==> config.mk <==
export PLATFORM = ihp-sg13g2
export DESIGN_NAME = text_buf_arbiter
export DESIGN_NICKNAME = d
export VERILOG_FILES = /design/src/rtl/text_buf_arbiter_pkg.sv /design/src/rtl/text_buf_arbiter_disp_fetch_pipe.sv /design/src/rtl/text_buf_arbiter.sv
export SDC_FILE = /design/constraint.sdc
export NUM_CORES = 1
export LEC_CHECK = 0
export BUFFER_PORTS_ARGS = -buffer_cell sg13g2_buf_1
export CORE_ASPECT_RATIO = 0.8
export CORE_MARGIN = 30
export CORE_UTILIZATION = 52
export CTS_CLUSTER_DIAMETER = 80
export DETAILED_ROUTE_END_ITERATION = 8
export PLACE_DENSITY = 0.88
export SKIP_LAST_GASP = 1
export SLEW_MARGIN = 20
export SYNTH_ARGS = -nofsm -noshare
export SYNTH_HDL_FRONTEND = slang
export SYNTH_SLANG_ARGS = --single-unit
==> constraint.sdc <==
create_clock -name CLK -period 1.35 [get_ports CLK]
set_input_delay 0.3375 -clock CLK [delete_from_list [all_inputs] [get_ports CLK]]
set_output_delay 0.3375 -clock CLK [all_outputs]
set_load 0.05 [all_outputs]
==> src/rtl/text_buf_arbiter_pkg.sv <==
// Shared definitions for the text-display character buffer: host FSM encoding
// and default buffer geometry.
package text_buf_arbiter_pkg;

  localparam int ADDR_W_DEF   = 11;
  localparam int DATA_W_DEF   = 8;
  localparam int MAX_WAIT_DEF = 64;

  typedef enum logic [1:0] {
    H_IDLE  = 2'd0,
    H_ISSUE = 2'd1,
    H_WAIT  = 2'd2,
    H_ACK   = 2'd3
  } host_state_e;

endpackage

==> src/rtl/text_buf_arbiter_disp_fetch_pipe.sv <==
// Display fetch tracker: follows each display request through the one-cycle
// RAM read and registers the returned character three cycles after the request.
module text_buf_arbiter_disp_fetch_pipe
  import text_buf_arbiter_pkg::*;
#(
  parameter int DATA_W = DATA_W_DEF
) (
  input  logic              CLK,
  input  logic              RST_n,
  input  logic              disp_req,
  input  logic [DATA_W-1:0] mem_rdata,
  output logic              disp_valid,
  output logic [DATA_W-1:0] disp_data
);

  logic              s1_r;
  logic              s2_r;
  logic              valid_r;
  logic [DATA_W-1:0] data_r;

  // s1 marks the RAM access cycle, s2 the cycle the RAM data is on mem_rdata
  always_ff @(posedge CLK) begin
    if (!RST_n) begin
      s1_r    <= 1'b0;
      s2_r    <= 1'b0;
      valid_r <= 1'b0;
      data_r  <= {DATA_W{1'b0}};
    end else begin
      s1_r    <= disp_req;
      s2_r    <= s1_r;
      valid_r <= s2_r;
      if (s2_r) begin
        data_r <= mem_rdata;
      end
    end
  end

  assign disp_valid = valid_r;
  assign disp_data  = data_r;

endmodule

==> src/rtl/text_buf_arbiter.sv <==
// Character-buffer RAM arbiter: display fetches take every slot they ask for,
// the host is served in free slots and flags starvation when kept waiting.
module text_buf_arbiter
  import text_buf_arbiter_pkg::*;
#(
  parameter int ADDR_W   = ADDR_W_DEF,
  parameter int DATA_W   = DATA_W_DEF,
  parameter int MAX_WAIT = MAX_WAIT_DEF
) (
  input  logic              CLK,
  input  logic              RST_n,
  input  logic              disp_req,
  input  logic [ADDR_W-1:0] disp_addr,
  output logic              disp_valid,
  output logic [DATA_W-1:0] disp_data,
  input  logic              host_req,
  input  logic              host_we,
  input  logic [ADDR_W-1:0] host_addr,
  input  logic [DATA_W-1:0] host_wdata,
  output logic              host_ack,
  output logic [DATA_W-1:0] host_rdata,
  output logic              host_starved,
  output logic              mem_en,
  output logic              mem_we,
  output logic [ADDR_W-1:0] mem_addr,
  output logic [DATA_W-1:0] mem_wdata,
  input  logic [DATA_W-1:0] mem_rdata
);

  localparam int                CNT_W = $clog2(MAX_WAIT + 2);
  localparam logic [CNT_W-1:0]  SAT_C = CNT_W'(MAX_WAIT + 1);
  localparam logic [CNT_W-1:0]  LIM_C = CNT_W'(MAX_WAIT);

  host_state_e       state_r, state_nxt_s;
  logic              grant_s;
  logic [CNT_W-1:0]  wait_r, wait_nxt_s;
  logic              starved_r;
  logic              op_we_r;
  logic              host_ack_r;
  logic [DATA_W-1:0] host_rdata_r;
  logic              mem_en_r;
  logic              mem_we_r;
  logic [ADDR_W-1:0] mem_addr_r;
  logic [DATA_W-1:0] mem_wdata_r;

  // Host FSM next state; a grant only happens in a slot with no display request
  always_comb begin
    state_nxt_s = state_r;
    grant_s     = 1'b0;
    wait_nxt_s  = wait_r;
    case (state_r)
      H_IDLE: begin
        if (host_req && !disp_req) begin
          grant_s     = 1'b1;
          state_nxt_s = H_ISSUE;
          wait_nxt_s  = {CNT_W{1'b0}};
        end else if (host_req) begin
          wait_nxt_s = (wait_r == SAT_C) ? SAT_C : wait_r + CNT_W'(1);
        end else begin
          wait_nxt_s = wait_r;
        end
      end
      H_ISSUE: state_nxt_s = H_WAIT;
      H_WAIT:  state_nxt_s = H_ACK;
      H_ACK:   state_nxt_s = H_IDLE;
      default: state_nxt_s = H_IDLE;
    endcase
  end

  // State, wait counter, host handshake and RAM port registers
  always_ff @(posedge CLK) begin
    if (!RST_n) begin
      state_r      <= H_IDLE;
      wait_r       <= {CNT_W{1'b0}};
      starved_r    <= 1'b0;
      op_we_r      <= 1'b0;
      host_ack_r   <= 1'b0;
      host_rdata_r <= {DATA_W{1'b0}};
      mem_en_r     <= 1'b0;
      mem_we_r     <= 1'b0;
      mem_addr_r   <= {ADDR_W{1'b0}};
      mem_wdata_r  <= {DATA_W{1'b0}};
    end else begin
      state_r    <= state_nxt_s;
      wait_r     <= wait_nxt_s;
      starved_r  <= starved_r | (wait_nxt_s > LIM_C);
      host_ack_r <= (state_r == H_WAIT);
      if (grant_s) begin
        op_we_r <= host_we;
      end
      if (state_r == H_WAIT && !op_we_r) begin
        host_rdata_r <= mem_rdata;
      end
      mem_en_r <= disp_req | grant_s;
      mem_we_r <= grant_s & host_we;
      if (disp_req) begin
        mem_addr_r <= disp_addr;
      end else if (grant_s) begin
        mem_addr_r  <= host_addr;
        mem_wdata_r <= host_wdata;
      end
    end
  end

  text_buf_arbiter_disp_fetch_pipe #(
    .DATA_W (DATA_W)
  ) u_disp_pipe (
    .CLK        (CLK),
    .RST_n      (RST_n),
    .disp_req   (disp_req),
    .mem_rdata  (mem_rdata),
    .disp_valid (disp_valid),
    .disp_data  (disp_data)
  );

  assign host_ack     = host_ack_r;
  assign host_rdata   = host_rdata_r;
  assign host_starved = starved_r;
  assign mem_en       = mem_en_r;
  assign mem_we       = mem_we_r;
  assign mem_addr     = mem_addr_r;
  assign mem_wdata    = mem_wdata_r;

endmodule

==> results of run 1 <==
layout make-up:
| cell class | instances | area, sq um |
|---|---|---|
| Sequential cell | 52 | 2550 |
| Fill cell | 462 | 2960 |
| Multi-Input combinational cell | 183 | 1780 |
| Timing Repair Buffer | 108 | 820 |
| Tie cell | 52 | 377 |
| Clock buffer | 9 | 131 |
| Clock inverter | 4 | 21.8 |
| Inverter | 5 | 27.2 |
cell usage after synthesis, drive strengths merged, types with 2 or more instances:
cell	number
a21oi	27
nor2b	2
a22oi	2
buf	16
inv	5
mux2	13
dfrbpq	52
and2	7
nor2	21
nor3	5
a221oi	2
xor2	2
and3	2
nand2	29
nand2b	40
nor4	2
o21ai	17
nand3b	2
a21o	2
nand3	3
metal layers:
layer / share of wire / vias up / track usage
Metal2: 0.56 / 919 / 0.149
Metal3: 0.41 / 54 / 0.0824
Metal1: - / 1156 / -
Metal4: 0.026 / 0 / 0
Metal5: 0 / - / 0
metrics by stage:
step | area, sq um | utilization | hold slack [ns] | setup slack [ns] | instances
floorplan | 4920 | - | 0.249 | 0.121 | 308
global placement | 5550 | 0.641 | 0.251 | 0.0825 | 400
detailed placement | 5550 | 0.641 | 0.253 | 0.0357 | 400
CTS | 5700 | 0.658 | 0.254 | 0.175 | 413
global route | 5700 | 0.658 | 0.246 | 0.0783 | 413
finish | 5700 | 0.658 | 0.266 | 0.198 | 413
registers in the layout, indices dropped and copies added, names as in the netlist:
register / cells
host_ack: 1
host_rdata: 8
host_starved: 1
mem_addr: 11
mem_en: 1
mem_wdata: 8
mem_we: 1
op_we_r: 1
state_r: 2
u_disp_pipe.disp_data: 8
u_disp_pipe.disp_valid: 1
u_disp_pipe.s1_r: 1
u_disp_pipe.s2_r: 1
wait_r: 7
critical path: stages, from the launching register on:
cell and delay [ns]:
dfrbpq_1 0.27, nor2_1 0.16, nand2_1 0.20, a21o_1 0.16, a221oi_1 0.15, o21ai_1 0.09
cell families after synthesis:
| family | Yosys count |
|---|---|
| flops | 52 |
| simple gates | 117 |
| xor+xnor | 3 |
| mux | 13 |
| buf+inv | 21 |
| other cells | 1 |
| compound gates | 50 |
power by group:
part           switching [uW]  internal (uW)
sequential               29.5           2170
clock                     325            255
combinational             259            154
total                     613           2580
path summary, 6_finish.rpt:
check	start	to	slack (ns)	cells past startpoint
max	state_r[0]$_SDFFE_PN0P_	host_starved$_SDFF_PN0_	0.20	5
min	host_wdata[7]	mem_wdata[7]$_SDFFE_PN0P_	0.27	3
max reg2reg	state_r[0]$_SDFFE_PN0P_	host_starved$_SDFF_PN0_	0.20	5
min reg2reg	u_disp_pipe.s1_r$_SDFF_PN0_	u_disp_pipe.s2_r$_SDFF_PN0_	0.27	1
==> summary.md, run 1 <==
| Metric | Value |
|---|---|
| Status | finished, final reports clean |
| H-tree depth | 3 |
| Top post-synthesis cells by area | dfrbpq_1, nand2b_1, a21oi_1 |
| # Post-CTS Setup Buffers | 0 |
| Largest family of logic cells by synthesized area | simple AND/OR/NAND/NOR gates |
| Clock Skew | 0.00538 ns |
| Worst VDD drop | 7070 uV |
| Via-per-instance ratio | 5.15 |
| Worst EP required | 1.46 ns |
| Slew Limit Fails | 0 |
| CTS buffer count | 9 |
| Starting density of the core | 0.525 |
| First-pass detailed-route iteration total | 4 |
| Initial DRC count | 132 |
| Metal2 Wirelength | 5420 microns |
| Tap Cells | 0 |
| Final Wtd Congestion | 0.531 |
| Num rows | 22 |
| Global-route wire length before repair | 14300 microns |
| Highest clock rate | 868 MHz |
| CTS tree | done |
| Worst min path class | input port to register |
| Most frequent cells in the layout | buf_1, dfrbpq_1, tiehi |
| Syn_area_per_cell | 17.7 sq um |
| CP endpoint kind | register |
| Critical path launch point type | register |
| Worst Path Max Fanout | 8 |
| Reg clk slew, reported paths | 0.05 ns |
| P_leak | 0.206 uW |
| Number of buffers added on ports | 82 |
| Max Cap Viol | 0 |
| Synth Register Bits | 52 |
| Area grow syn2layout | 25.4% |
| Final ANT Viol Nets | 0 |
| Wire per inst | 23.3 microns |
| Metal4 WL | 249 microns |
| GRT overflow | 0 |
| Fin. Hold Viols | 0 |
| I/O pin total | 83 |
| Mapped Cells | 257 |
| Commonest non-fill, non-tap cell in the layout | buf_1 |
| DRC | 0 |
| Vias post-DR | 2129 |
| Min Tclk post-route | 1.15 ns |
| Gr usage total | 0.0558 |
| Post-CTS Hold Buffers | 0 |
| Synth area leader | dfrbpq_1 |
| Endpoints failing setup | 0 |
| Diodes inserted | 0 |
| Later-pin clock latency in the skew report | 0.23 ns |
| Initial antenna violation count | 0 |
| Die ar. | 0.0236 sq mm |
| Worst-Margin Slew | 0.308 ns |
| Overall power | 3190 uW |
| CTS sink count | 52 |
| Die Wd | 165 microns |
| Netlist cell types | 32 |
| Max-fanout violation count | 0 |
| Cell Pwr Density | 560 mW/mm^2 |
| CTS root buf | buf_4 |
| Compound-Gate Fraction of Synth Area | 0.105 |
| Rel. slew slack | 0.877 |
| Crit path kind | register to register |
| Post-DP HPWL | 8060 microns |
| WL Metal3 | 3970 microns |
| Largest net degree at the start of global routing | 9 |
| # nets final | 454 |
| Yosys top cell area share | 0.560 |
| Synth Flop Type | dfrbpq_1 |
| Tcrit/Tclk final | 0.853 |
| Post-cts sizing count | 0 |
| Core area | 0.00866 sq mm |
| Routed wire length | 9640 microns |
| RSZ-0062 raised after global routing | false |
| YS warnings | 1 |
| Vias in the first global route | 2222 |
| Die Y | 144 microns |
| Max Root-Sink Buffers | 2 |
| Sequential cell area fraction in the yosys report | 0.560 |
| Fraction of layout cells with a size suffix above 1 | 0.0387 |
| Worst EP arrival | 1.27 ns |
| Mux cell area share after synthesis | 0.0519 |
| TNS Setup | 0 ns |
| Post-synthesis simple-gate area fraction | 0.225 |
| Xor and xnor area share after synthesis | 0.00958 |
| Mapped Area | 0.00455 sq mm |
(Power assumes the default switching activity.)
==> run 2, diff against run 1 <==
MAX_ROUTING_LAYER = Metal4   (was unset)
==> run 2 against run 1 <==
Compared with the run above:
- sequential cell count stayed put
- setup slack better by 0.0043 ns
- highest routed layer unchanged
- final cell count stayed put
- fmax is 0.37% higher
- critical path depth stayed put
- first-iteration DRC count is 7.6% lower
- power is 0.19% lower
- cell area stayed put
- core utilization stayed put
- largest cell class unchanged
- die area stayed put
==> summary.md, run 2 (same netlist as run 1, synthesis figures left out) <==
| Metric | Value |
|---|---|
| Status | finished, final reports clean |
| Critical path launch point type | register |
| Number of buffers added on ports | 82 (unchanged) |
| Worst VDD drop | 6890 uV (-2.6%) |
| Core area | 0.00866 sq mm (unchanged) |
| RSZ-0062 raised after global routing | false |
| Commonest non-fill, non-tap cell in the layout | buf_1 |
| Gr usage total | 0.0776 (+0.0218) |
| Overall power | 3180 uW (-0.19%) |
| First-pass detailed-route iteration total | 4 (unchanged) |
| Tap Cells | 0 (unchanged) |
| Largest net degree at the start of global routing | 9 (unchanged) |
| Die ar. | 0.0236 sq mm (unchanged) |
| Clock Skew | 0.00531 ns (-0.0000671 ns) |
| Worst-Margin Slew | 0.308 ns (-0.000330 ns) |
| Routed wire length | 9620 microns (-0.22%) |
| CTS tree | done |
| TNS Setup | 0 ns (unchanged) |
| H-tree depth | 3 (unchanged) |
| Rel. slew slack | 0.877 (about the same) |
| Max Root-Sink Buffers | 2 (unchanged) |
| Largest register FFs | 11 (unchanged) |
| # Post-CTS Setup Buffers | 0 (unchanged) |
| WHS | 0.267 ns (+0.000667 ns) |
| Worst EP required | 1.45 ns (about the same) |
| CTS root buf | buf_4 |
| Post-DP HPWL | 8060 microns (unchanged) |
| Depth of the worst hold-timing path | 3 (unchanged) |
| P_leak | 0.206 uW (unchanged) |
| Worst EP arrival | 1.25 ns (-0.02 ns) |
| Final Wtd Congestion | 0.658 (+24%) |
| Endpoints failing setup | 0 (unchanged) |
| Crit path kind | register to register |
| Post-CTS Hold Buffers | 0 (unchanged) |
| Fraction of layout cells with a size suffix above 1 | 0.0387 (unchanged) |
| Via-per-instance ratio | 5.11 (-0.94%) |
| Tcrit/Tclk final | 0.850 (-0.00316) |
| Diodes inserted | 0 (unchanged) |
| Global-route wire length before repair | 14400 microns (+0.50%) |
| Max Cap Viol | 0 (unchanged) |
| Final ANT Viol Nets | 0 (unchanged) |
| Wire per inst | 23.3 microns (-0.22%) |
| CP endpoint kind | register |
| Reg2reg path depth | 5 (unchanged) |
| GRT overflow | 0 (unchanged) |
| Post-cts sizing count | 0 (unchanged) |
| Min Tclk post-route | 1.15 ns (-0.00427 ns) |
| Vias in the first global route | 2232 (+0.45%) |
| Cell Pwr Density | 558 mW/mm^2 (-0.19%) |
| Area grow syn2layout | 25.4% (unchanged) |
| # nets final | 454 (unchanged) |
| # fillers | 462 (unchanged) |
| Starting density of the core | 0.525 (unchanged) |
| Fin. Hold Viols | 0 (unchanged) |
| Max-fanout violation count | 0 (unchanged) |
| DRC | 0 (unchanged) |
| Initial antenna violation count | 0 (unchanged) |
| Worst Path Max Fanout | 8 (unchanged) |
| Reg clk slew, reported paths | 0.05 ns (about the same) |
| CTS sink count | 52 (unchanged) |
| Worst min path class | input port to register |
| Vias post-DR | 2109 (-0.94%) |
| Most frequent cells in the layout | buf_1, dfrbpq_1, tiehi |
| Later-pin clock latency in the skew report | 0.23 ns (about the same) |
| Highest clock rate | 871 MHz (+0.37%) |
| Final Util | 0.658 (unchanged) |
| Initial DRC count | 122 (-7.6%) |
| I/O pin total | 83 (unchanged) |
| CTS buffer count | 9 (unchanged) |
| Num rows | 22 (unchanged) |
| Slew Limit Fails | 0 (unchanged) |
| Die Wd | 165 microns (unchanged) |
| Die Y | 144 microns (unchanged) |
[run 2: path summary, 6_finish.rpt]
| kind | startpoint | end | slack [ns] |
|---|---|---|---|
| setup / recovery | state_r[1]$_SDFFE_PN0P_ | host_rdata[7]$_SDFFE_PN0P_ | 0.20 |
| hold / removal | host_wdata[7] | mem_wdata[7]$_SDFFE_PN0P_ | 0.27 |
| setup reg to reg | state_r[1]$_SDFFE_PN0P_ | host_rdata[7]$_SDFFE_PN0P_ | 0.20 |
| hold reg to reg | u_disp_pipe.s1_r$_SDFF_PN0_ | u_disp_pipe.s2_r$_SDFF_PN0_ | 0.27 |
[run 2: layout make-up]
cell class / instances / area, sq um / area share
multi-input combinational: 183 / 1780 / 0.312
clock inverter: 4 / 21.8 / 0.00382
clock buffer: 9 / 131 / 0.0229
inverter: 5 / 27.2 / 0.00477
tie: 52 / 377 / 0.0662
sequential: 52 / 2550 / 0.447
timing repair buffer: 108 / 820 / 0.144
[run 2: critical path: stages (launching register included)]
cell,delay (ns)
dfrbpq_1,0.26
inv_1,0.10
nor3_1,0.27
buf_1,0.22
nand2_1,0.08
a21oi_1,0.09
[run 2: where the power goes]
group | switching, uW | total (uW) | internal, uW
logic | 258 | 413 | 154
registers | 29.3 | 2200 | 2170
clock network | 320 | 574 | 255
total | 607 | 3180 | 2580
[run 2: routing by layer]
layer / routed length [microns] / track usage / vias up
Metal2: 5410 / 0.149 / 888
Metal4: 268 / 0 / 0
Metal3: 3940 / 0.0824 / 64
Metal1: - / - / 1157
Metal5: 0 / - / -
[run 2: metrics by stage]
step | setup WS [ns] | cell area, sq um | instances
after global routing | 0.0784 | 5700 | 413
after CTS | 0.175 | 5700 | 413
after floorplan | 0.121 | 4920 | 308
after detailed placement | 0.0357 | 5550 | 400
after global placement | 0.0825 | 5550 | 400
final | 0.202 | 5700 | 413
==> run 3, diff against run 2 <==
PLACE_DENSITY = 0.82   (was 0.88)
==> run 3 against run 2 <==
Compared with the run above:
- critical path depth grew 1
- clock power grew 1%
- via count shrank 0.85%
- power is essentially flat
- final cell count shrank 0.24%
- count of clock-buffer cells in the layout is the same
- global-route usage shrank 0.11 points
- sequential cell count is the same
- die area is the same
==> summary.md, run 3 (same netlist as run 1, synthesis figures left out) <==
| Metric | Value |
|---|---|
| Worst Path Max Fanout | 8 (unchanged) |
| WL Metal3 | 4120 microns (+4.6%) |
| Fraction of layout cells with a size suffix above 1 | 0.0388 (+0.0000940) |
| Final Wtd Congestion | 0.668 (+1.4%) |
| Global-route wire length before repair | 14200 microns (-0.81%) |
| Largest net degree at the start of global routing | 9 (unchanged) |
| Worst R2R Start | state_r[0]$_SDFFE_PN0P_ |
| Critical path launch point type | register |
| Dpl ws | -0.00613 ns (-0.0418 ns) |
| Fin. Hold Viols | 0 (unchanged) |
| GRT overflow | 0 (unchanged) |
| Starting density of the core | 0.525 (unchanged) |
| # nets final | 453 (-0.22%) |
| Switch share | 0.192 (+0.00107) |
| P_leak | 0.208 uW (+1.1%) |
| Most frequent cells in the layout | buf_1, dfrbpq_1, tiehi |
| Vias post-DR | 2091 (-0.85%) |
| H-tree depth | 3 (unchanged) |
| Max Cap Viol | 0 (unchanged) |
| Tap Cells | 0 (unchanged) |
| Post-cts sizing count | 0 (unchanged) |
| TNS Setup | 0 ns (unchanged) |
| Part of the power in combinational logic | 0.127 (-0.003) |
| Critical Path Max Stage Delay | 0.28 ns (about the same) |
| Post-DP HPWL | 8100 microns (+0.50%) |
| CTS sink count | 52 (unchanged) |
| CTS root buf | buf_4 |
| Slew Limit Fails | 0 (unchanged) |
| Post-CTS Hold Buffers | 0 (unchanged) |
| Switching power | 610 uW (+0.52%) |
| R2R Setup Slk | 0.19 ns (about the same) |
| Via-per-instance ratio | 5.08 (-0.61%) |
| Number of buffers added on ports | 82 (unchanged) |
| Worst VDD drop | 9090 uV (+32%) |
| Max-fanout violation count | 0 (unchanged) |
| Largest register FFs | 11 (unchanged) |
| RR Endpoint | mem_addr[6]$_SDFFE_PN0P_ |
| Gr usage total | 0.0765 (-0.00107) |
| Highest clock rate | 865 MHz (-0.70%) |
| Tcrit/Tclk final | 0.856 (+0.00602) |
| Crit path kind | register to register |
| Max Root-Sink Buffers | 2 (unchanged) |
| Core area | 0.00866 sq mm (unchanged) |
| Metal2 Wirelength | 5450 microns (+0.70%) |
| Initial DRC count | 109 (-11%) |
| Die Wd | 165 microns (unchanged) |
| DR top layer | Metal4 |
| Depth of the worst hold-timing path | 2 (-1) |
| Reg2reg path depth | 6 (+1) |
| Worst-Margin Slew | 0.270 ns (-0.0373 ns) |
| Sequential power share | 0.691 (about the same) |
| DRC | 0 (unchanged) |
| CTS tree | done |
| Vias in the first global route | 2187 (-2.0%) |
| Min Tclk post-route | 1.16 ns (+0.00813 ns) |
| Final Util | 0.656 (-0.00188) |
| Routed wire length | 9640 microns (+0.21%) |
| Worst min path class | input port to register |
| Worst EP required | 1.47 ns (+0.02 ns) |
| Num rows | 22 (unchanged) |
| Rel. slew slack | 0.892 (+0.0149) |
| Final WS setup | 0.194 ns (-0.00813 ns) |
| Area grow syn2layout | 25.0% |
| Worst path slowest cell | dfrbpq_1 |
| Final ANT Viol Nets | 0 (unchanged) |
| Hold EP | mem_we$_SDFF_PN0_ |
| Diodes inserted | 0 (unchanged) |
| Reg clk slew, reported paths | 0.05 ns (about the same) |
| Non-filler cells in the finished layout | 412 (-0.24%) |
| Die Y | 144 microns (unchanged) |
| Worst EP arrival | 1.28 ns (+0.03 ns) |
| Pint | 2570 uW (-0.18%) |
| Post-Place Cell Area | 0.00553 sq mm (-0.29%) |
| Metal4 WL | 70 microns (-74%) |
| Post-placement cell count | 399 (-0.25%) |
| Endpoints failing setup | 0 (unchanged) |
| CTS buffer count | 9 (unchanged) |
| Clock network power share | 0.182 (+0.002) |
| Cell Pwr Density | 560 mW/mm^2 (+0.24%) |
| First-pass detailed-route iteration total | 4 (unchanged) |
| RSZ-0062 raised after global routing | false |
| Initial antenna violation count | 0 (unchanged) |
| Commonest non-fill, non-tap cell in the layout | buf_1 |
| I/O pin total | 83 (unchanged) |
| Min-delay src | host_we |
| Finished Cell Area | 0.00568 sq mm (-0.29%) |
| Clock Skew | 0.00321 ns (-0.00210 ns) |
| Wire per inst | 23.4 microns (+0.45%) |
| Status | finished, final reports clean |
| # Post-CTS Setup Buffers | 0 (unchanged) |
| CP endpoint kind | register |
| Crit-path cells | nor3_2 -> buf_4 -> buf_8 -> mux2_1 -> o21ai_1 -> nor2_1 |
| Die ar. | 0.0236 sq mm (unchanged) |
| # fillers | 444 (-3.9%) |
| Later-pin clock latency in the skew report | 0.24 ns (about the same) |
run 3: routing by layer:
layer   vias up  track usage
Metal4        0            0
Metal5        -            -
Metal1     1152            -
Metal2      918        0.146
Metal3       21       0.0820
run 3: worst max path at each step:
stage	startpoint	to	slack (ns)	depth (start not counted)
2_1_floorplan	host_req	host_starved$_SDFF_PN0_	0.12	5
3_3_place_gp	host_req	mem_addr[5]$_SDFFE_PN0P_	0.09	8
3_5_place_dp	host_req	mem_addr[6]$_SDFFE_PN0P_	-0.006	8
4_1_cts	state_r[0]$_SDFFE_PN0P_	mem_addr[6]$_SDFFE_PN0P_	0.19	6
5_1_grt	state_r[0]$_SDFFE_PN0P_	mem_addr[6]$_SDFFE_PN0P_	0.12	6
6_report	state_r[0]$_SDFFE_PN0P_	mem_addr[6]$_SDFFE_PN0P_	0.19	6
run 3: through the flow:
stage	total power (uW)	hold WS, ns
2_1_floorplan	2520	0.249
3_3_place_gp	2620	0.252
3_5_place_dp	2630	0.261
4_1_cts	3200	0.246
5_1_grt	3280	0.238
6_report	3180	0.260
run 3: cell type report:
| class | count | area [sq um] | area share |
|---|---|---|---|
| flip-flops and latches | 52 | 2550 | 0.448 |
| multi-input cells | 183 | 1780 | 0.312 |
| repair buffers | 107 | 804 | 0.141 |
| tie cells | 52 | 377 | 0.0664 |
| clock buffers | 9 | 131 | 0.0230 |
| inverters | 5 | 27.2 | 0.00479 |
| clock inverters | 4 | 21.8 | 0.00383 |
run 3: worst max-delay path, delay by kind of cell, from the launching register on:
family | cells | cell delay [ns]
AO/OA/AOI/OAI | 1 | 0.11
buffers and inverters | 2 | 0.27
flip-flops | 1 | 0.28
multiplexers | 1 | 0.17
AND/OR/NAND/NOR | 2 | 0.22
run 3: power groups by stage:
stage          clock (uW)  combinational (uW)  sequential (uW)
2_1_floorplan           0                 197             2320
3_3_place_gp            0                 396             2220
3_5_place_dp            0                 404             2230
4_1_cts               599                 406             2200
5_1_grt               642                 441             2200
6_report              580                 405             2200
